This design was run with modified .lib files in place of the original ASAP7 PDK's. Gate delays, capacitances and power were changed (see the excerpt below), so these are not the results of the original ASAP7. The PDK's .lef, .gds and wire RC files are unchanged.

$ cat config.mk
export PLATFORM = asap7
export DESIGN_NAME = coax_tx
export DESIGN_NICKNAME = d
export VERILOG_FILES = /design/src/rtl/coax_tx.sv
export SDC_FILE = /design/constraint.sdc
export NUM_CORES = 1
export LEC_CHECK = 0
export BUFFER_PORTS_ARGS = -buffer_cell BUFx2_ASAP7_75t_R
export CAP_MARGIN = 20
export CORE_ASPECT_RATIO = 1.4
export CORE_MARGIN = 1
export CORE_UTILIZATION = 50
export CORNER = TC
export CTS_BUF_LIST = BUFx2_ASAP7_75t_R
export CTS_CLUSTER_SIZE = 28
export DETAILED_ROUTE_END_ITERATION = 16
export HOLD_SLACK_MARGIN = 8.0
export PLACE_DENSITY_LB_ADDON = 0.2
export SLEW_MARGIN = 5
export SYNTH_ARGS = -nofsm -noshare
export SYNTH_HDL_FRONTEND = slang
export SYNTH_SLANG_ARGS = --single-unit
export TC_NLDM_LIB_FILES = /design/modified/asap7sc7p5t_AO_RVT_TT_nldm_211120.lib /design/modified/asap7sc7p5t_INVBUF_RVT_TT_nldm_220122.lib /design/modified/asap7sc7p5t_OA_RVT_TT_nldm_211120.lib /design/modified/asap7sc7p5t_SIMPLE_RVT_TT_nldm_211120.lib /design/modified/asap7sc7p5t_SEQ_RVT_TT_nldm_220123.lib
$ cat constraint.sdc
# times in ps, capacitances in fF
create_clock -name clk -period 421 [get_ports clk]
set_input_delay 63.15 -clock clk [delete_from_list [all_inputs] [get_ports clk]]
set_output_delay 63.15 -clock clk [all_outputs]
set_load 1 [all_outputs]
$ cat src/rtl/coax_tx.sv
// ---------------------------------------------------------------------------
// coax_tx -- 3270 coax transmitter.
// Turns 10-bit words from the control block into one bi-phase frame:
// line quiesce, code violation, then per word a sync bit, 10 data bits
// (MSB first) and an even-parity bit, then the ending sequence. Words
// queued before the last parity clock run back-to-back in the same frame.
//
// Ports
//   clk          system clock
//   reset        asynchronous active-low reset
//   data[9:0]    word to send, MSB first
//   strobe       one-cycle send request, taken only while ready=1
//   ready        holding register empty
//   active       frame in progress
//   tx           bi-phase line level
//   tx_inverted  complement driver (0 outside a frame)
//   tx_delay     tx delayed by DELAY_CLOCKS clocks (pre-emphasis driver)
// ---------------------------------------------------------------------------
module coax_tx #(
  parameter int unsigned CLOCKS_PER_BIT = 16,
  parameter int unsigned DELAY_CLOCKS   = 4
) (
  input  logic       clk,
  input  logic       reset,
  input  logic [9:0] data,
  input  logic       strobe,
  output logic       ready,
  output logic       active,
  output logic       tx,
  output logic       tx_inverted,
  output logic       tx_delay
);

  localparam int unsigned CW   = $clog2(CLOCKS_PER_BIT);
  localparam int unsigned HALF = CLOCKS_PER_BIT / 2;
  localparam int unsigned LAST = CLOCKS_PER_BIT - 1;
  localparam int unsigned DW   = DELAY_CLOCKS;
  localparam int unsigned BW   = 4;

  typedef enum logic [2:0] {
    S_IDLE,
    S_QUIESCE,
    S_VIOLATION,
    S_SYNC,
    S_DATA,
    S_PARITY,
    S_END
  } state_e;

  state_e          state_q, state_d;
  logic [CW-1:0]   cell_q, cell_d;     // clock within current bit cell
  logic [BW-1:0]   bit_q, bit_d;       // bit cell index within current state
  logic [9:0]      hold_q, hold_d;
  logic            hold_full_q, hold_full_d;
  logic [9:0]      shift_q, shift_d;
  logic            par_q, par_d;
  logic            ready_q, ready_d;
  logic            active_q, active_d;
  logic            tx_q, tx_d;
  logic            tx_inv_q, tx_inv_d;
  logic [DW-1:0]   dly_q, dly_d;

  logic            accept;
  logic            cell_end;
  logic            xfer;

  // Level of a bi-phase bit: complement in the first half, true value in the second.
  function automatic logic cell_level(input logic b, input logic [CW-1:0] c);
    return (c < CW'(HALF)) ? ~b : b;
  endfunction

  assign accept   = strobe && ready_q;
  assign cell_end = (cell_q == CW'(LAST));
  // Holding word moves to the shifter on the first clock of each sync bit.
  assign xfer     = (state_q == S_SYNC) && (cell_q == '0) && hold_full_q;

  // Frame sequencing and bit-cell counters.
  always_comb begin
    state_d = state_q;
    cell_d  = cell_end ? '0 : cell_q + CW'(1);
    bit_d   = cell_end ? bit_q + BW'(1) : bit_q;
    case (state_q)
      S_IDLE: begin
        cell_d = '0;
        bit_d  = '0;
        if (hold_full_q || accept) state_d = S_QUIESCE;
      end
      S_QUIESCE: begin
        if (cell_end && (bit_q == BW'(4))) state_d = S_VIOLATION;
      end
      S_VIOLATION: begin
        if (cell_end && (bit_q == BW'(2))) state_d = S_SYNC;
      end
      S_SYNC: begin
        if (cell_end) state_d = S_DATA;
      end
      S_DATA: begin
        if (cell_end && (bit_q == BW'(9))) state_d = S_PARITY;
      end
      S_PARITY: begin
        // A strobe landing on the very last parity clock still chains on.
        if (cell_end) state_d = (hold_full_q || accept) ? S_SYNC : S_END;
      end
      S_END: begin
        // One "0" cell, then 1.5 cells high.
        if ((bit_q == BW'(2)) && (cell_q == CW'(HALF - 1))) state_d = S_IDLE;
      end
      default: state_d = S_IDLE;
    endcase
    if (state_d != state_q) begin
      cell_d = '0;
      bit_d  = '0;
    end
  end

  // Holding register, shifter and parity.
  always_comb begin
    hold_d      = hold_q;
    hold_full_d = hold_full_q;
    shift_d     = shift_q;
    par_d       = par_q;
    if (xfer) begin
      shift_d     = hold_q;
      par_d       = ^hold_q;
      hold_full_d = 1'b0;
    end else if ((state_q == S_DATA) && cell_end) begin
      shift_d = {shift_q[8:0], 1'b0};
    end
    if (accept) begin
      hold_d      = data;
      hold_full_d = 1'b1;
    end
    ready_d = ~hold_full_d;
  end

  // Line level for the cycle being entered, so tx lines up with state_q.
  always_comb begin
    tx_d = 1'b0;
    case (state_d)
      S_IDLE:      tx_d = 1'b0;
      S_QUIESCE:   tx_d = cell_level(1'b1, cell_d);
      S_VIOLATION: tx_d = (bit_d == BW'(0)) ||
                          ((bit_d == BW'(1)) && (cell_d < CW'(HALF)));
      S_SYNC:      tx_d = cell_level(1'b1, cell_d);
      S_DATA:      tx_d = cell_level(shift_d[9], cell_d);
      S_PARITY:    tx_d = cell_level(par_d, cell_d);
      S_END:       tx_d = (bit_d == BW'(0)) ? cell_level(1'b0, cell_d) : 1'b1;
      default:     tx_d = 1'b0;
    endcase
    active_d = (state_d != S_IDLE);
    tx_inv_d = active_d & ~tx_d;
    // Delay line oldest bit falls off the top.
    dly_d    = DW'({dly_q, tx_q});
  end

  always_ff @(posedge clk or negedge reset) begin
    if (!reset) begin
      state_q     <= S_IDLE;
      cell_q      <= '0;
      bit_q       <= '0;
      hold_q      <= '0;
      hold_full_q <= 1'b0;
      shift_q     <= '0;
      par_q       <= 1'b0;
      ready_q     <= 1'b1;
      active_q    <= 1'b0;
      tx_q        <= 1'b0;
      tx_inv_q    <= 1'b0;
      dly_q       <= '0;
    end else begin
      state_q     <= state_d;
      cell_q      <= cell_d;
      bit_q       <= bit_d;
      hold_q      <= hold_d;
      hold_full_q <= hold_full_d;
      shift_q     <= shift_d;
      par_q       <= par_d;
      ready_q     <= ready_d;
      active_q    <= active_d;
      tx_q        <= tx_d;
      tx_inv_q    <= tx_inv_d;
      dly_q       <= dly_d;
    end
  end

  assign ready       = ready_q;
  assign active      = active_q;
  assign tx          = tx_q;
  assign tx_inverted = tx_inv_q;
  assign tx_delay    = dly_q[DW-1];

endmodule

$ cat asap7_excerpts/config.mk
# Some lines of asap7/config.mk
# A value set with ?= is a default, which the design's own settings replace.
export DONT_USE_CELLS          = *x1p*_ASAP7* *xp*_ASAP7*
export DONT_USE_CELLS          += SDF* ICG*
export IO_PLACER_H             ?= M4
export IO_PLACER_V             ?= M5
export PLACE_DENSITY ?= 0.60
export MIN_ROUTING_LAYER       ?= M2
export MIN_CLK_ROUTING_LAYER   ?= M4
export MAX_ROUTING_LAYER       ?= M7
$ cat asap7_excerpts/tech.lef
# Some lines of asap7/lef/asap7_tech_1x_201209.lef
LAYER M2
  TYPE ROUTING ;
  DIRECTION HORIZONTAL ;
  WIDTH 0.018 ;
  PITCH 0.045 0.036 ;
END M2
LAYER M3
  TYPE ROUTING ;
  DIRECTION VERTICAL ;
  PITCH 0.036 ;
  WIDTH 0.018 ;
END M3
LAYER M4
  TYPE ROUTING ;
  DIRECTION HORIZONTAL ;
  PITCH 0.048 ;
  WIDTH 0.024 ;
END M4
LAYER M5
  TYPE ROUTING ;
  DIRECTION VERTICAL ;
  PITCH 0.048 ;
  WIDTH 0.024 ;
END M5
LAYER M6
  TYPE ROUTING ;
  DIRECTION HORIZONTAL ;
  PITCH 0.064 ;
  WIDTH 0.032 ;
END M6
LAYER M7
  TYPE ROUTING ;
  DIRECTION VERTICAL ;
  PITCH 0.064 ;
  WIDTH 0.032 ;
  TYPE ROUTING ;
  DIRECTION VERTICAL ;
END M7
# Some lines of asap7/lef/asap7sc7p5t_28_R_1x_220121a.lef
SITE asap7sc7p5t
  CLASS CORE ;
  SIZE 0.054 BY 0.270 ;
END asap7sc7p5t
$ cat asap7_excerpts/setRC.tcl
# Some lines of asap7/setRC.tcl
# Resistance in kohm and capacitance in fF, per um of wire. Final timing uses extracted values instead.
set_layer_rc -layer M2 -resistance 4.62311E-02 -capacitance 1.84542E-01
set_layer_rc -layer M3 -resistance 3.63251E-02 -capacitance 1.53955E-01
set_layer_rc -layer M4 -resistance 2.03083E-02 -capacitance 1.89434E-01
set_layer_rc -layer M5 -resistance 1.93005E-02 -capacitance 1.71593E-01
set_layer_rc -layer M6 -resistance 1.18619E-02 -capacitance 1.76146E-01
set_layer_rc -layer M7 -resistance 1.25311E-02 -capacitance 1.47030E-01
set_wire_rc -signal -resistance 3.23151E-02 -capacitance 1.73323E-01
set_wire_rc -clock -resistance 5.13971E-02 -capacitance 1.44549E-01
$ cat asap7_excerpts/modified/cells.lib
/* Modified .lib (not the original ASAP7 values) */
/* An excerpt, not the whole library; the values are the modified ones that the flow read. It holds,
   for a selection of cell families, the type with the most instances after synthesis of the first
   run. It also covers part of the worst setup path after synthesis of the first run. Delay tables
   are given for some arcs of that path, cut to the rows and columns near its slews and loads. Where
   several tables fit an arc's edges, the slowest sets its delay; tables that set no delay on this
   path are left out. Further tables are examples, with their first few index points only. Units and
   nominal conditions, the same in each file, are given once. Everything else is left out. */
/* /design/modified/asap7sc7p5t_AO_RVT_TT_nldm_211120.lib (modified) */
library (asap7sc7p5t_AO_RVT_TT_nldm_211120) {
  delay_model : table_lookup;
  capacitive_load_unit (1,ff);
  leakage_power_unit : "1pW";
  time_unit : "1ps";
  voltage_unit : "1V";
  nom_voltage : 0.7;
  lu_table_template (delay_template_7x7_x1) {
    variable_1 : input_net_transition;
    variable_2 : total_output_net_capacitance;
  }
  cell (AO21x1_ASAP7_75t_R) {
    area : 0.08748;
    leakage_power () {
      value : 140.746;
    }
    pin (Y) {
      direction : output;
      function : "(A1 * A2) + (B)";
    }
    pin (A1) {
      direction : input;
      capacitance : 0.44482;
    }
    pin (A2) {
      direction : input;
      capacitance : 0.456016;
    }
    pin (B) {
      direction : input;
      capacitance : 0.45659;
    }
  }
  cell (AO221x1_ASAP7_75t_R) {
    area : 0.1458;
    pin (Y) {
      direction : output;
      function : "(A1 * A2) + (B1 * B2) + (C)";
      timing () {
        related_pin : "B1";
        timing_sense : positive_unate;
        timing_type : combinational;
        when : "(A1 * !A2 * B2 * !C)";
        cell_rise (delay_template_7x7_x1) {
          index_1 ("10, 20, 40");
          index_2 ("0.72, 1.44");
          values ( \
            "19.5831, 22.5792", \
            "22.1329, 25.1174", \
            "26.6318, 29.6743" \
          );
        }
      }
    }
    pin (A1) {
      direction : input;
      capacitance : 0.377528;
    }
    pin (A2) {
      direction : input;
      capacitance : 0.350085;
    }
    pin (B1) {
      direction : input;
      capacitance : 0.414269;
    }
    pin (B2) {
      direction : input;
      capacitance : 0.387963;
    }
    pin (C) {
      direction : input;
      capacitance : 0.385326;
    }
  }
}
/* /design/modified/asap7sc7p5t_INVBUF_RVT_TT_nldm_220122.lib (modified) */
library (asap7sc7p5t_INVBUF_RVT_TT_nldm_211120) {
  lu_table_template (delay_template_7x7_x1) {
    variable_1 : input_net_transition;
    variable_2 : total_output_net_capacitance;
  }
  cell (BUFx2_ASAP7_75t_R) {
    area : 0.0729;
    leakage_power () {
      value : 150.069;
    }
    pin (Y) {
      direction : output;
      function : "A";
      timing () {
        related_pin : "A";
        timing_sense : positive_unate;
        timing_type : combinational;
        cell_rise (delay_template_7x7_x1) {
          index_1 ("5, 10");
          index_2 ("1.44, 2.88, 5.76");
          values ( \
            "18.3388, 21.9293, 28.3994", \
            "20.2639, 23.7789, 30.3676" \
          );
        }
      }
    }
    pin (A) {
      direction : input;
      capacitance : 0.411395;
    }
  }
  cell (INVx1_ASAP7_75t_R) {
    area : 0.04374;
    leakage_power () {
      value : 35.2996;
    }
    pin (Y) {
      direction : output;
      function : "!A";
      timing () {
        related_pin : "A";
        timing_sense : negative_unate;
        timing_type : combinational;
        cell_rise (delay_template_7x7_x1) {
          index_1 ("5, 10, 20");
          index_2 ("0.72, 1.44");
          values ( \
            "5.59479, 7.97141", \
            "7.04648, 9.40888", \
            "9.39049, 12.3676" \
          );
        }
      }
    }
    pin (A) {
      direction : input;
      capacitance : 0.502142;
    }
  }
}
/* /design/modified/asap7sc7p5t_OA_RVT_TT_nldm_211120.lib (modified) */
library (asap7sc7p5t_OA_RVT_TT_nldm_211120) {
  lu_table_template (delay_template_7x7_x1) {
    variable_1 : input_net_transition;
    variable_2 : total_output_net_capacitance;
  }
  cell (OA31x2_ASAP7_75t_R) {
    area : 0.2187;
    pin (Y) {
      direction : output;
      function : "(A1 * B1) + (A2 * B1) + (A3 * B1)";
      timing () {
        related_pin : "A2";
        timing_sense : positive_unate;
        timing_type : combinational;
        cell_rise (delay_template_7x7_x1) {
          index_1 ("10, 20, 40");
          index_2 ("1.44, 2.88");
          values ( \
            "34.5183, 39.5021", \
            "38.4057, 43.3635", \
            "46.1611, 51.1084" \
          );
        }
      }
    }
    pin (A1) {
      direction : input;
      capacitance : 0.749493;
    }
    pin (A2) {
      direction : input;
      capacitance : 0.753369;
    }
    pin (A3) {
      direction : input;
      capacitance : 0.904094;
    }
    pin (B1) {
      direction : input;
      capacitance : 0.42653;
    }
  }
  cell (OAI21x1_ASAP7_75t_R) {
    area : 0.11664;
    leakage_power () {
      value : 82.6501;
    }
    pin (Y) {
      direction : output;
      function : "(!A1 * !A2) + (!B)";
    }
    pin (A1) {
      direction : input;
      capacitance : 0.94554;
    }
    pin (A2) {
      direction : input;
      capacitance : 0.809622;
    }
    pin (B) {
      direction : input;
      capacitance : 1.06309;
    }
  }
}
/* /design/modified/asap7sc7p5t_SIMPLE_RVT_TT_nldm_211120.lib (modified) */
library (asap7sc7p5t_SIMPLE_RVT_TT_nldm_211120) {
  lu_table_template (delay_template_7x7_x1) {
    variable_1 : input_net_transition;
    variable_2 : total_output_net_capacitance;
  }
  power_lut_template (power_template_7x7_x1) {
    variable_1 : input_transition_time;
    variable_2 : total_output_net_capacitance;
  }
  cell (AND3x1_ASAP7_75t_R) {
    area : 0.08748;
    leakage_power () {
      value : 106.806;
    }
    pin (Y) {
      direction : output;
      function : "(A * B * C)";
    }
    pin (A) {
      direction : input;
      capacitance : 0.501292;
    }
    pin (B) {
      direction : input;
      capacitance : 0.470063;
    }
    pin (C) {
      direction : input;
      capacitance : 0.469446;
    }
  }
  cell (AND4x1_ASAP7_75t_R) {
    area : 0.10206;
    pin (Y) {
      direction : output;
      function : "(A * B * C * D)";
      timing () {
        related_pin : "C";
        timing_sense : positive_unate;
        timing_type : combinational;
        cell_rise (delay_template_7x7_x1) {
          index_1 ("10, 20, 40");
          index_2 ("0.72, 1.44, 2.88, 5.76");
          values ( \
            "44.6205, 50.7612, 61.0935, 79.2836", \
            "47.3199, 53.4569, 63.779, 81.9546", \
            "52.2662, 58.4607, 68.8357, 87.0792" \
          );
        }
      }
    }
    pin (A) {
      direction : input;
      capacitance : 0.505427;
    }
    pin (B) {
      direction : input;
      capacitance : 0.469643;
    }
    pin (C) {
      direction : input;
      capacitance : 0.466908;
    }
    pin (D) {
      direction : input;
      capacitance : 0.482612;
    }
  }
  cell (NAND2x1_ASAP7_75t_R) {
    area : 0.08748;
    leakage_power () {
      value : 78.4625;
    }
    pin (Y) {
      direction : output;
      function : "(!A) + (!B)";
      timing () {
        related_pin : "A";
        timing_sense : negative_unate;
        timing_type : combinational;
        cell_rise (delay_template_7x7_x1) {
          index_1 ("5, 10, 20");
          index_2 ("0.72, 1.44, 2.88");
          values ( \
            "10.2733, 13.2079, 18.9316", \
            "11.9716, 15.0025, 20.707", \
            "15.5932, 18.567, 24.3422" \
          );
        }
      }
      internal_power () {
        related_pin : "B";
        rise_power (power_template_7x7_x1) {
          index_1 ("5, 10, 20");
          index_2 ("0.72, 1.44, 2.88");
          values ( \
            "0.193895, 0.201608, 0.207855", \
            "0.186267, 0.19231, 0.1993", \
            "0.178721, 0.183319, 0.190284" \
          );
        }
      }
    }
    pin (A) {
      direction : input;
      capacitance : 0.722834;
    }
    pin (B) {
      direction : input;
      capacitance : 0.722942;
    }
  }
  cell (NOR2x1_ASAP7_75t_R) {
    area : 0.08748;
    leakage_power () {
      value : 80.4215;
    }
    pin (Y) {
      direction : output;
      function : "(!A * !B)";
      timing () {
        related_pin : "A";
        timing_sense : negative_unate;
        timing_type : combinational;
        cell_rise (delay_template_7x7_x1) {
          index_1 ("5, 10, 20");
          index_2 ("0.72, 1.44");
          values ( \
            "11.2054, 14.5927", \
            "13.0207, 16.4348", \
            "15.903, 19.702" \
          );
        }
      }
    }
    pin (A) {
      direction : input;
      capacitance : 0.941278;
    }
    pin (B) {
      direction : input;
      capacitance : 0.956149;
    }
  }
  cell (OR2x2_ASAP7_75t_R) {
    area : 0.08748;
    leakage_power () {
      value : 121.651;
    }
    pin (Y) {
      direction : output;
      function : "(A) + (B)";
      timing () {
        related_pin : "A";
        timing_sense : positive_unate;
        timing_type : combinational;
        cell_rise (delay_template_7x7_x1) {
          index_1 ("5, 10, 20");
          index_2 ("1.44, 2.88");
          values ( \
            "15.8866, 18.7834", \
            "17.4014, 20.3119", \
            "20.2927, 23.1656" \
          );
        }
      }
    }
    pin (A) {
      direction : input;
      capacitance : 0.380038;
    }
    pin (B) {
      direction : input;
      capacitance : 0.390573;
    }
  }
  cell (TIEHIx1_ASAP7_75t_R) {
    area : 0.04374;
    leakage_power () {
      value : 0.657625;
    }
    pin (H) {
      direction : output;
      function : "1";
    }
  }
  cell (XNOR2x2_ASAP7_75t_R) {
    area : 0.16038;
    leakage_power () {
      value : 238.902;
    }
    pin (Y) {
      direction : output;
      function : "(A * B) + (!A * !B)";
      timing () {
        related_pin : "A";
        timing_sense : negative_unate;
        timing_type : combinational;
        when : "!B";
        cell_fall (delay_template_7x7_x1) {
          index_1 ("5, 10, 20");
          index_2 ("1.44, 2.88, 5.76");
          values ( \
            "40.5095, 44.8679, 51.9755", \
            "42.5197, 46.8769, 53.9836", \
            "46.247, 50.5859, 57.6994" \
          );
        }
      }
      internal_power () {
        related_pin : "B";
        when : "!A";
        rise_power (power_template_7x7_x1) {
          index_1 ("5, 10, 20");
          index_2 ("1.44, 2.88, 5.76");
          values ( \
            "0.881444, 0.895552, 0.909416", \
            "0.874318, 0.887841, 0.901197", \
            "0.863824, 0.877347, 0.891463" \
          );
        }
      }
    }
    pin (A) {
      direction : input;
      capacitance : 0.982382;
    }
    pin (B) {
      direction : input;
      capacitance : 0.949751;
    }
  }
  cell (XOR2x1_ASAP7_75t_R) {
    area : 0.17496;
    pin (Y) {
      direction : output;
      function : "(A * !B) + (!A * B)";
      timing () {
        related_pin : "B";
        timing_sense : positive_unate;
        timing_type : combinational;
        when : "!A";
        cell_rise (delay_template_7x7_x1) {
          index_1 ("10, 20");
          index_2 ("0.72, 1.44, 2.88");
          values ( \
            "23.5595, 27.0329, 33.7433", \
            "26.7568, 30.2772, 37.0992" \
          );
        }
      }
    }
    pin (A) {
      direction : input;
      capacitance : 1.53419;
    }
    pin (B) {
      direction : input;
      capacitance : 1.53781;
    }
  }
}
/* /design/modified/asap7sc7p5t_SEQ_RVT_TT_nldm_220123.lib (modified) */
library (asap7sc7p5t_SEQ_RVT_TT_nldm_220123) {
  lu_table_template (delay_template_7x7) {
    variable_1 : input_net_transition;
    variable_2 : total_output_net_capacitance;
  }
  power_lut_template (passive_power_template_7x1) {
    variable_1 : input_transition_time;
  }
  cell (DFFASRHQNx1_ASAP7_75t_R) {
    area : 0.37908;
    leakage_power () {
      value : 337.609;
    }
    pin (QN) {
      direction : output;
      function : "IQN";
      timing () {
        related_pin : "CLK";
        timing_sense : non_unate;
        timing_type : rising_edge;
        cell_fall (delay_template_7x7) {
          index_1 ("5, 10, 20");
          index_2 ("1.44, 2.88");
          values ( \
            "66.2716, 76.6264", \
            "68.238, 78.5978", \
            "72.0673, 82.4291" \
          );
        }
      }
    }
    pin (CLK) {
      direction : input;
      capacitance : 0.425867;
      internal_power () {
        when : "(!D * !RESETN * !SETN * !QN)";
        rise_power (passive_power_template_7x1) {
          index_1 ("5, 10, 20");
          values ( \
            "0.301726, 0.298442, 0.292928" \
          );
        }
      }
    }
    pin (D) {
      direction : input;
      capacitance : 0.516745;
    }
    pin (RESETN) {
      direction : input;
      capacitance : 0.680607;
    }
    pin (SETN) {
      direction : input;
      capacitance : 0.993094;
    }
    ff (IQN,IQNN) {
      clear : "!SETN";
      clocked_on : "CLK";
      next_state : "!D";
      preset : "!RESETN";
    }
  }
}
# results with the modified .lib
Yosys cells after proc, flatten, opt, wreduce, memory -nomap -nowiden
Index checks and enable logic that the tools add are counted.
Widths: inputs -> output; s select.
- register bits after elaboration: 41
- bits in latches: 0
- RAM bits: 0
- memory bits (read-only): 0
- input port bits: 13
- output and inout port bits: 5
- word-level logic and storage cells: 84
- memories: 0
- add/sub/neg operators: 2
- $mul: 0
- divide/modulo/power cells: 0
- magnitude comparators: 1
- eq/ne operators: 19
- shift operators: 0
- muxes and demuxes: 26
- bitwise operators: 5
- reduce and logical (&&, ||, !) cells: 18
- operators with widths (cell ; number):
    $mux 3 ; 8
    $mux 4 ; 6
    $pmux 3 s7 ; 1
    $mux 10 ; 2
    $eq 3x3->1 const B ; 6
    $eq 3x2->1 const B ; 4
    $reduce_xor 10->1 ; 1
    $logic_and 1x1->1 ; 9
    $add 4x1->4 const B ; 2
    $eq 4x3->1 const B ; 2
    $eq 4x4->1 const B ; 2
    $logic_not 4->1 ; 2
    $mux 1 ; 8
    $eq 3x1->1 const B ; 2
    $pmux 1 s5 ; 1
    $eq 4x1->1 const B ; 1
    $eq 4x2->1 const B ; 1
    $lt 4x4->1 const B ; 1
    $not 1->1 ; 4
    $logic_not 3->1 ; 1
    $ne 3x3->1 ; 1
    $reduce_bool 3->1 ; 1
    $logic_or 1x1->1 ; 2
    $reduce_bool 2->1 ; 1
    2 further kinds ; 2

Longest topological paths before layout
Gate-level depths: netlist of the first run.
- depth in word-level cells: 13
- depth in mapped cells: 11
- depth with buffers taken out: 8

Least setup slack after synthesis of the first run
Ideal clock, no wire load.
- path kind: reg2reg
- start: reg hold_q[7]
- end: reg tx_q, in the netlist tx
- library setup time: 21.2 ps
- arrival time: 360.9 ps
- required time: 399.8 ps
- slack: 38.9 ps
- stages on the path, launching flop included: 9
- buffers on the path: 1
- period minus slack after synthesis: 382.1 ps
- cells stage by stage: DFFASRHQNx1 > XNOR2x2 > XNOR2x2 > XNOR2x2 > AND4x1 > OA31x2 > XOR2x1 > AO221x1 > BUFx2
- cells in the longest elaborated chain, start to end: 5
- ends and longest elaborated chain (element ; RTL line ; RTL):
    from (decl) ; 53 ; logic [9:0] hold_q, hold_d;
    from (signal assigned) ; 174 ; hold_q <= hold_d;
    $reduce_xor 10->1 * ; 124 ; par_d = ^hold_q;
    $mux 1 * ; 122 ; if (xfer) begin
    $not 1->1 ; 69 ; return (c < CW'(HALF)) ? ~b : b;
    $mux 1 * ; 69 ;
    $pmux 1 s5 * ; 139 ; case (state_d)
    named net tx_d ; 59 ; logic tx_q, tx_d;
    to (signal assigned) ; 180 ; tx_q <= tx_d;
    to (decl) ; 59 ;
Mark *: on every way through the listed nets, which the timed path passes. The rest lies on a longest branch.
A chain may end at the register's enable or synchronous reset.

Worst setup path after layout of the first run
- start: reg hold_q[8]
- end: reg tx_q, in the netlist tx
- cells in the longest elaborated chain, start to end: 5
- ends and longest elaborated chain (element ; RTL line):
    $reduce_xor 10->1 * ; 124
    $mux 1 * ; 122
    $not 1->1 ; 69
    $mux 1 * ; 69
    $pmux 1 s5 * ; 139
Every way passes the cells marked *; elsewhere a longest branch is shown, timed or not.

The excerpt's cells in the synthesized netlist of the first run
- cells by type (library cell ; number ; total area (µm²)):
    DFFASRHQNx1 ; 41 ; 15.542
    INVx1 ; 21 ; 0.919
    NAND2x1 ; 16 ; 1.400
    BUFx2 ; 13 ; 0.948
    AO21x1 ; 12 ; 1.050
    NOR2x1 ; 12 ; 1.050
    AND3x1 ; 11 ; 0.962
    OAI21x1 ; 10 ; 1.166
    XNOR2x2 ; 8 ; 1.283
    OR2x2 ; 7 ; 0.612
    AND4x1 ; 4 ; 0.408
    OA31x2 ; 3 ; 0.656
    XOR2x1 ; 1 ; 0.175
    AO221x1 ; 1 ; 0.146
    TIEHIx1 ; 1 ; 0.044
    other types (21) ; 63 ; 7.975
    total ; 224 ; 34.336

Cell delays on the worst setup path before layout of the first run
Ideal clock, no wire load.
- path kind: reg2reg
- launch clock arrival: 0.0 ps
- arcs (library cell ; pins ; edges ; input slew (ps) ; fanout ; load capacitance (fF) ; cell delay (ps)):
    DFFASRHQNx1 ; CLK->QN ; rise->fall ; 0.0 ; 3 ; 2.39 ; 71.1
    XNOR2x2 ; A->Y ; fall->rise ; 39.5 ; 1 ; 0.98 ; 42.9
    XNOR2x2 ; A->Y ; rise->fall ; 13.5 ; 1 ; 0.84 ; 42.0
    XNOR2x2 ; B->Y ; fall->rise ; 12.0 ; 2 ; 1.62 ; 36.9
    AND4x1 ; C->Y ; rise->rise ; 16.0 ; 2 ; 1.89 ; 55.6
    OA31x2 ; A2->Y ; rise->rise ; 36.9 ; 1 ; 1.54 ; 45.3
    XOR2x1 ; B->Y ; rise->rise ; 17.7 ; 2 ; 1.13 ; 28.0
    AO221x1 ; B1->Y ; rise->rise ; 23.1 ; 1 ; 0.41 ; 21.5
    BUFx2 ; A->Y ; rise->rise ; 8.9 ; 1 ; 0.52 ; 17.6
- arrival time: 360.9 ps
- required time: 399.8 ps
- slack: 38.9 ps

# results with the modified .lib
==> flow_metrics.env, run 1 <==
export IMPL_status="finished clean"
export IMPL_drtIter0Drc=52
export IMPL_clockBufferDepth=2
export IMPL_crit_start="hold_q[8]$_DFFE_PN0P_"
export IMPL_leakagePower_uw=0.0274
export IMPL_syn_inst=224
export IMPL_grt_pass1_wl_um=922
export IMPL_layout_min_cycle_time_ps=384
export IMPL_synth_compound_area_frac=0.188
export IMPL_final_nets=288
export IMPL_fp_row_count=36
export IMPL_hpwl_um=408
export IMPL_via_count=2103
export IMPL_syn_to_final_growth_pct=13.0
export IMPL_numClockSinks=41
export IMPL_cts_made_buffers=5
export IMPL_ys_seq_elements=41
export IMPL_internal_power_uw=199
export IMPL_min_period_over_period=0.912
export IMPL_place_congestion=0.537
export IMPL_grt_util_all_layers=0.0680
export IMPL_critPathBufInv=0
export IMPL_portBuffers=17
export IMPL_r2r_start="hold_q[8]$_DFFE_PN0P_"
export IMPL_critPathMaxFanout=3
export IMPL_slowest_stage="DFFASRHQNx1"
export IMPL_crit_path_end_kind="flop"
export IMPL_synth_simple_area_share=0.222
export IMPL_synth_comb_area_leader="simple AND/OR/NAND/NOR gates"
export IMPL_instances_no_fill=347
export IMPL_htreeDepth=2
export IMPL_cp_depth=7
export IMPL_cts_resized=0
export IMPL_coreArea_um2=67.7
export IMPL_avgRoutedWirePerCell_um=1.55
export IMPL_tritoncts="built"
export IMPL_cpMostUsedCell="XNOR2x2"
export IMPL_yosysSeqAreaShare=0.453
export IMPL_layout_common_cells="41 x DFFASRHQNx1, 41 x TIEHIx1, 23 x BUFx2"
export IMPL_hold_buffers=0
export IMPL_drv_slew=0
export IMPL_diodes=0
export IMPL_io_pins=18
export IMPL_crit_required_ps=457
export IMPL_path_delay_family="XOR/XNOR gates"
export IMPL_power_frac_comb=0.360
export IMPL_pwr_share_seq=0.447
export IMPL_dieArea_um2=106
export IMPL_yosysUniqueCellTypes=36
export IMPL_start_util=0.507
export IMPL_criticalPathCategory="reg2reg"
export IMPL_syn_cell_area_um2=34.3
export IMPL_overflow=0
export IMPL_maxSlewHeadroom=0.442
export IMPL_setup_violations=0
export IMPL_grt_max_degree=42
export IMPL_path_clk_slew_ps=35
export IMPL_rrSetupSlack_ps=37
export IMPL_setup_worst_path_end="tx$_DFF_PN0_"
export IMPL_grt_pass1_vias=2010
export IMPL_switching_share=0.260
export IMPL_rsz0062_at_grt="false"
export IMPL_cts_setup_buffers=0
export IMPL_cp_data_arrival_time_ps=420
export IMPL_ir_drop_v=0.00215
export IMPL_clk_latency_ps=54
export IMPL_fmax_ghz=2.60
export IMPL_drive_gt1_frac=0.280
export IMPL_hold_viol=0
export IMPL_drt_wl_total_um=539
export IMPL_die_h_um=11.8
export IMPL_hold_path_class="in2reg"
export IMPL_cap_violations=0
export IMPL_power_density_nw_per_um2=6930
export IMPL_drt_pass1_iterations=2
export IMPL_die_x_um=9.00
export IMPL_ant_nets=0
export IMPL_cts_root_buf="BUFx2"
export IMPL_rr_worst_depth=7
export IMPL_cp_slowest_stage_delay_ps=86
export IMPL_tns_ps=0
export IMPL_viasPerCell=6.06
export IMPL_yosys_warnings=1
export IMPL_avgSynthCellArea_um2=0.153
export IMPL_tightest_slew_ps=179
export IMPL_p_switching_uw=69.8
export IMPL_r2r_end="tx$_DFF_PN0_"
export IMPL_synth_xor_area_frac=0.0616
export IMPL_clockPowerShare=0.193
export IMPL_critical_path_startpoint_type="flop"
export IMPL_drc=0
export IMPL_cp_cell_sequence="XNOR2x2 -> XNOR2x2 -> XNOR2x2 -> AND4x1 -> OA31x2 -> XOR2x1 -> AO221x1"
export IMPL_skew_ps=5.06
export IMPL_place_inst=340
export IMPL_synth_fa_ha_area_frac=0
power by group through the flow:
stage | clock network, uW | logic (uW) | registers, uW
CTS | 54.0 | 96.9 | 120
finish | 51.9 | 96.7 | 120
global placement | 0 | 96.5 | 124
floorplan | 0 | 88.8 | 122
detailed placement | 0 | 96.7 | 124
global route | 56.5 | 100 | 121
cells in the mapped netlist:
cell | number | area [um2]
AO221x1 | 1 | 0.146
NAND3x1 | 3 | 0.481
TIEHIx1 | 1 | 0.0437
AND2x2 | 9 | 0.787
XOR2x1 | 1 | 0.175
OA31x2 | 3 | 0.656
AO21x1 | 12 | 1.05
NOR3x1 | 2 | 0.321
OR3x1 | 7 | 0.612
AND4x1 | 4 | 0.408
AOI22x1 | 1 | 0.146
XNOR2x1 | 1 | 0.175
AO211x2 | 2 | 0.467
BUFx6f | 3 | 0.437
BUFx3 | 3 | 0.262
AND3x1 | 11 | 0.962
OAI22x1 | 1 | 0.146
OA21x2 | 3 | 0.306
OR5x1 | 4 | 0.467
DFFASRHQNx1 | 41 | 15.5
XNOR2x2 | 8 | 1.28
AND5x1 | 1 | 0.117
AOI211x1 | 1 | 0.175
AOI21x1 | 2 | 0.233
AOI221x1 | 1 | 0.204
OAI21x1 | 10 | 1.17
INVx1 | 21 | 0.919
NAND2x1 | 16 | 1.40
NOR2x1 | 12 | 1.05
AO31x2 | 1 | 0.233
OR2x2 | 7 | 0.612
BUFx2 | 13 | 0.948
OR4x1 | 4 | 0.408
OA22x2 | 8 | 1.17
OA211x2 | 3 | 0.350
XOR2x2 | 3 | 0.481
how the worst min path moves through the flow:
stage | start | end | slack [ps] | depth (start not counted)
after detailed placement | dly_q[0]$_DFF_PN0_ | dly_q[1]$_DFF_PN0_ | 50 | 1
after floorplan | reset | ready$_DFF_PN1_ | 33 | 0
after CTS | data[7] | hold_q[7]$_DFFE_PN0P_ | 15 | 2
final | data[7] | hold_q[7]$_DFFE_PN0P_ | 17 | 2
after global placement | dly_q[1]$_DFF_PN0_ | dly_q[2]$_DFF_PN0_ | 50 | 1
after global routing | data[5] | hold_q[5]$_DFFE_PN0P_ | 12 | 2
layout make-up:
class / count / area, um2
clock buffers: 6 / 0.437
inverters: 21 / 0.919
fillers: 352 / 28.9
repair buffers: 23 / 1.76
well taps: 72 / 2.10
clock inverters: 1 / 0.0583
flip-flops and latches: 41 / 15.5
multi-input cells: 142 / 16.2
tie cells: 41 / 1.79
layer usage:
layer / up-vias / GRT usage / wire length, um
M7: - / 0 / 0
M6: 0 / 0 / 0
M5: 0 / 0.0217 / 17
M4: 17 / 0.0159 / 33
M3: 95 / 0.155 / 307
M2: 1177 / 0.137 / 180
M1: 814 / - / -
sequential cells by signal, summed over array words and instances, names as in the netlist:
register,count
shift_q,10
cell_q,4
bit_q,4
par_q,1
dly_q,4
active,1
ready,1
hold_full_q,1
hold_q,10
tx_inverted,1
tx,1
state_q,3
through the flow:
stage | utilization | power, uW | worst slack [ps] | area (um2) | hold WS (ps)
2_1_floorplan | - | 211 | 38.9 | 36.1 | 32.7
3_3_place_gp | 0.566 | 220 | 51.4 | 38.3 | 50.1
3_5_place_dp | 0.566 | 221 | 46.1 | 38.3 | 50.3
4_1_cts | 0.573 | 271 | 38.7 | 38.8 | 15.3
5_1_grt | 0.573 | 278 | 30.0 | 38.8 | 11.7
6_report | 0.573 | 269 | 36.9 | 38.8 | 16.7
cell families after synthesis:
group	count (synthesis)
and+or+nand+nor	80
AOI/OAI and AO/OA	49
other	1
buffers and inverters	40
DFF	41
xor gates and xnor gates	13
Power figures use the tool's default switching activity.
==> run 2, diff against run 1 <==
Settings changed: PLACE_DENSITY from default to 0.77, PLACE_DENSITY_LB_ADDON 0.2 to default.
# results with the modified .lib
==> run 2 against run 1 <==
Count of clock-buffer cells in the layout is the same. Sequential share of layout area shrank 0.59 points. Combinational power grew 1%. Clock skew grew 0.33 ps.
==> flow_metrics.env, run 2 (synthesis results as in run 1) <==
export IMPL_p_switching_uw=74.8
export IMPL_overflow=0
export IMPL_cp_slowest_stage_delay_ps=87
export IMPL_final_nets=294
export IMPL_via_count=2112
export IMPL_cp_cell_sequence="XNOR2x2 -> XNOR2x2 -> XNOR2x2 -> AND4x1 -> OA31x2 -> XOR2x1 -> AO221x1"
export IMPL_ant_nets=0
export IMPL_holdPathStages=2
export IMPL_critPathBufInv=0
export IMPL_hpwl_um=408
export IMPL_grt_util_all_layers=0.0674
export IMPL_hold_buffers=0
export IMPL_r2r_end="tx$_DFF_PN0_"
export IMPL_r2r_start="hold_q[7]$_DFFE_PN0P_"
export IMPL_grt_pass1_wl_um=907
export IMPL_cts_root_buf="BUFx2"
export IMPL_layout_min_cycle_time_ps=383
export IMPL_cap_violations=0
export IMPL_final_area_um2=39.4
export IMPL_coreArea_um2=67.7
export IMPL_critical_path_startpoint_type="flop"
export IMPL_htreeDepth=2
export IMPL_tritoncts="built"
export IMPL_drtIter0Drc=31
export IMPL_wl_m3_um=310
export IMPL_drv_slew=0
export IMPL_critPathMaxFanout=3
export IMPL_nFillCells=354
export IMPL_min_period_over_period=0.911
export IMPL_maxSlewHeadroom=0.418
export IMPL_clockPowerShare=0.215
export IMPL_rrSetupSlack_ps=38
export IMPL_die_h_um=11.8
export IMPL_top_regs="hold_q: 10 flops, shift_q: 10 flops"
export IMPL_power_frac_comb=0.353
export IMPL_numClockSinks=41
export IMPL_internal_power_uw=203
export IMPL_drc=0
export IMPL_rsz0062_at_grt="false"
export IMPL_ir_drop_v=0.00226
export IMPL_hold_viol=0
export IMPL_portBuffers=17
export IMPL_leakagePower_uw=0.0281
export IMPL_wl_m2_um=186
export IMPL_drt_pass1_iterations=3
export IMPL_start_util=0.507
export IMPL_worstHoldStart="data[2]"
export IMPL_slowest_stage="DFFASRHQNx1"
export IMPL_cts_setup_buffers=0
export IMPL_crit_path_end_kind="flop"
export IMPL_power_density_nw_per_um2=7050
export IMPL_instances_no_fill=354
export IMPL_power_total_uw=278
export IMPL_fp_row_count=36
export IMPL_min_to="hold_q[2]$_DFFE_PN0P_"
export IMPL_grt_max_degree=42
export IMPL_hold_path_class="in2reg"
export IMPL_grt_pass1_vias=2028
export IMPL_tns_ps=0
export IMPL_fin_util=0.582
export IMPL_path_clk_slew_ps=39
export IMPL_setup_violations=0
export IMPL_fmax_ghz=2.61
export IMPL_layout_common_cells="41 x DFFASRHQNx1, 41 x TIEHIx1, 28 x BUFx2"
export IMPL_crit_required_ps=460
export IMPL_place_inst=341
export IMPL_tightest_slew_ps=186
export IMPL_pwr_share_seq=0.432
export IMPL_viasPerCell=5.97
export IMPL_path_delay_family="XOR/XNOR gates"
export IMPL_cpMostUsedCell="XNOR2x2"
export IMPL_cts_resized=0
export IMPL_io_pins=18
export IMPL_clockBufferDepth=2
export IMPL_status="finished clean"
export IMPL_cp_data_arrival_time_ps=423
export IMPL_drive_gt1_frac=0.298
export IMPL_cts_made_buffers=5
export IMPL_switching_share=0.270
export IMPL_rr_worst_depth=7
export IMPL_place_area_um2=38.4
export IMPL_place_congestion=0.545
export IMPL_drt_wl_total_um=544
export IMPL_syn_to_final_growth_pct=14.7
export IMPL_die_x_um=9.00
export IMPL_clk_latency_ps=56
export IMPL_skew_ps=5.39
export IMPL_diodes=0
export IMPL_wl_m4_um=32
export IMPL_criticalPathCategory="reg2reg"
export IMPL_avgRoutedWirePerCell_um=1.54
export IMPL_dieArea_um2=106
## run 2: cell count changes in the layout (fill, tap and decap cells not counted), sizes merged
cell	previous run	this run
INV	22	23
BUF	29	35
## run 2: worst register-to-register path: stages (launching register included)
cell and delay (ps):
DFFASRHQNx1 87, XNOR2x2 44, XNOR2x2 43, XNOR2x2 38
AND4x1 57, OA31x2 47, XOR2x1 29, AO221x1 23
## run 2: how the worst max path moves through the flow
| stage | startpoint | end | slack (ps) | cells after the start |
|---|---|---|---|---|
| after floorplan | hold_q[7]$_DFFE_PN0P_ | tx$_DFF_PN0_ | 39 | 8 |
| after global placement | hold_q[7]$_DFFE_PN0P_ | tx$_DFF_PN0_ | 50 | 7 |
| after detailed placement | hold_q[8]$_DFFE_PN0P_ | tx$_DFF_PN0_ | 45 | 7 |
| after CTS | hold_q[8]$_DFFE_PN0P_ | tx$_DFF_PN0_ | 37 | 7 |
| after global routing | hold_q[8]$_DFFE_PN0P_ | tx$_DFF_PN0_ | 31 | 7 |
| final | hold_q[7]$_DFFE_PN0P_ | tx$_DFF_PN0_ | 38 | 7 |
## run 2: final cells by class
type                       count  area [um2]  share of cell area
multi-input combinational    142        16.2               0.411
inverter                      21       0.919              0.0233
sequential                    41        15.5               0.395
clock buffer                   6       0.437              0.0111
tie                           41        1.79              0.0455
clock inverter                 2       0.190             0.00481
timing repair buffer          29        2.22              0.0563
tap                           72        2.10              0.0533
## run 2: per-layer routing
metal | vias to the layer above | share of wire | track usage
M5 | 0 | 0.028 | 0.0189
M1 | 827 | - | -
M7 | - | 0 | 0
M3 | 86 | 0.57 | 0.155
M4 | 15 | 0.059 | 0.0191
M2 | 1184 | 0.34 | 0.133
M6 | 0 | 0 | 0
## run 2: metrics by stage
stage	hold WS, ps	worst slack, ps
floorplan	32.7	38.9
global placement	50.4	50.1
detailed placement	51.3	45.4
CTS	11.2	37.4
global route	8.30	31.2
finish	13.6	37.6
## run 2: power by group through the flow
stage | logic [uW] | registers (uW) | clock network [uW]
5_1_grt | 101 | 121 | 64.1
2_1_floorplan | 88.8 | 122 | 0
3_5_place_dp | 96.9 | 124 | 0
4_1_cts | 97.1 | 120 | 60.7
6_report | 98.0 | 120 | 59.7
3_3_place_gp | 95.8 | 123 | 0
==> run 3, diff against run 2 <==
Settings changed: BUFFER_PORTS_ARGS -buffer_cell BUFx2_ASAP7_75t_R to -buffer_cell BUFx4_ASAP7_75t_R.
# results with the modified .lib
==> run 3 against run 2 <==
Combinational power up 0.8%. Die area unchanged. Flip-flop and latch count unchanged. Critical endpoint unchanged.
==> flow_metrics.env, run 3 (synthesis results as in run 1) <==
export IMPL_cap_violations=0
export IMPL_leakagePower_uw=0.0290
export IMPL_avgRoutedWirePerCell_um=1.53
export IMPL_die_x_um=9.00
export IMPL_coreArea_um2=67.7
export IMPL_layout_min_cycle_time_ps=386
export IMPL_drtIter0Drc=43
export IMPL_drv_slew=0
export IMPL_die_h_um=11.8
export IMPL_path_clk_slew_ps=41
export IMPL_nFillCells=372
export IMPL_tightest_slew_ps=126
export IMPL_cts_setup_buffers=0
export IMPL_final_area_um2=39.6
export IMPL_viasPerCell=6.06
export IMPL_grt_pass1_wl_um=925
export IMPL_tritoncts="built"
export IMPL_cpMostUsedCell="XNOR2x2"
export IMPL_cts_resized=0
export IMPL_ant_nets=0
export IMPL_cts_root_buf="BUFx2"
export IMPL_hold_path_class="in2reg"
export IMPL_overflow=0
export IMPL_grt_pass1_vias=2065
export IMPL_via_count=2120
export IMPL_slowest_stage="DFFASRHQNx1"
export IMPL_start_util=0.507
export IMPL_ir_drop_v=0.00201
export IMPL_skew_ps=5.42
export IMPL_final_nets=290
export IMPL_numClockSinks=41
export IMPL_criticalPathCategory="reg2reg"
export IMPL_cp_data_arrival_time_ps=425
export IMPL_min_period_over_period=0.917
export IMPL_io_pins=18
export IMPL_grt_max_degree=42
export IMPL_maxSlewHeadroom=0.606
export IMPL_grt_util_all_layers=0.0680
export IMPL_power_total_uw=276
export IMPL_htreeDepth=2
export IMPL_clk_latency_ps=57
export IMPL_cp_slowest_stage_delay_ps=87
export IMPL_fp_row_count=36
export IMPL_drt_pass1_iterations=2
export IMPL_top_regs="hold_q: 10 flops, shift_q: 10 flops"
export IMPL_place_area_um2=38.9
export IMPL_hold_buffers=0
export IMPL_diodes=0
export IMPL_path_delay_family="XOR/XNOR gates"
export IMPL_fin_hold_ws_ps=19.4
export IMPL_status="finished clean"
export IMPL_fin_util=0.584
export IMPL_crit_required_ps=460
export IMPL_drive_gt1_frac=0.288
export IMPL_fmax_ghz=2.59
export IMPL_power_density_nw_per_um2=6990
export IMPL_hpwl_um=411
export IMPL_critPathBufInv=0
export IMPL_place_congestion=0.543
export IMPL_layout_common_cells="41 x DFFASRHQNx1, 41 x TIEHIx1, 21 x INVx1"
export IMPL_hold_viol=0
export IMPL_crit_path_end_kind="flop"
export IMPL_drc=0
export IMPL_syn_to_final_growth_pct=15.2
export IMPL_setup_violations=0
export IMPL_rsz0062_at_grt="false"
export IMPL_clockBufferDepth=2
export IMPL_dieArea_um2=106
export IMPL_critical_path_startpoint_type="flop"
export IMPL_critPathMaxFanout=3
export IMPL_cp_cell_sequence="XNOR2x2 -> XNOR2x2 -> XNOR2x2 -> AND4x1 -> OA31x2 -> XOR2x1 -> AO221x1"
export IMPL_tns_ps=0
export IMPL_portBuffers=17
export IMPL_cts_made_buffers=5
export IMPL_drt_wl_total_um=537
run 3: cell types whose count changed in the layout (fill, tap and decap cells not counted), sizes merged:
cell	change
BUF	-5
INV	+1
run 3: layout make-up:
type,instances,area [um2],share of cell area
Tap cell,72,2.10,0.0531
Inverter,21,0.919,0.0232
Multi-Input combinational cell,142,16.2,0.409
Tie cell,41,1.79,0.0453
Timing Repair Buffer,25,2.42,0.0612
Clock buffer,5,0.365,0.00921
Sequential cell,41,15.5,0.393
Clock inverter,3,0.233,0.00590
run 3: metrics by stage:
step	setup WS, ps	std cells
3_3_place_gp	50.6	341
3_5_place_dp	44.4	341
2_1_floorplan	38.9	264
5_1_grt	29.2	350
6_report	35.1	350
4_1_cts	35.1	349
run 3: worst paths after layout:
check | from | end | slack (ps) | cells after the start
min in group asynchronous | reset | bit_q[2]$_DFF_PN0_ | 23 | 2
hold / removal | data[2] | hold_q[2]$_DFFE_PN0P_ | 19 | 2
hold reg to reg | dly_q[1]$_DFF_PN0_ | dly_q[2]$_DFF_PN0_ | 47 | 1
setup reg to reg | hold_q[6]$_DFFE_PN0P_ | tx$_DFF_PN0_ | 35 | 7
setup / recovery | hold_q[6]$_DFFE_PN0P_ | tx$_DFF_PN0_ | 35 | 7
max in group asynchronous | reset | ready$_DFF_PN1_ | 339 | 2
run 3: worst reg2reg max path, stage delays in order, from the launching register on:
cell	delay, ps
DFFASRHQNx1	87
XNOR2x2	45
XNOR2x2	44
XNOR2x2	38
AND4x1	57
OA31x2	46
XOR2x1	29
AO221x1	23
run 3: report_power, final:
part	switching (uW)	internal, uW
registers	11.4	108
clock network	36.5	21.2
logic	27.2	71.6
total	75.2	201
run 3: metal layers:
| layer | global-route usage | wire (um) | share of wire | vias up |
|---|---|---|---|---|
| M7 | 0 | 0 | 0 | - |
| M6 | 0 | 0 | 0 | 0 |
| M5 | 0.0205 | 13 | 0.024 | 0 |
| M4 | 0.0198 | 37 | 0.069 | 19 |
| M3 | 0.151 | 314 | 0.58 | 92 |
| M2 | 0.140 | 170 | 0.32 | 1189 |
| M1 | - | - | - | 820 |
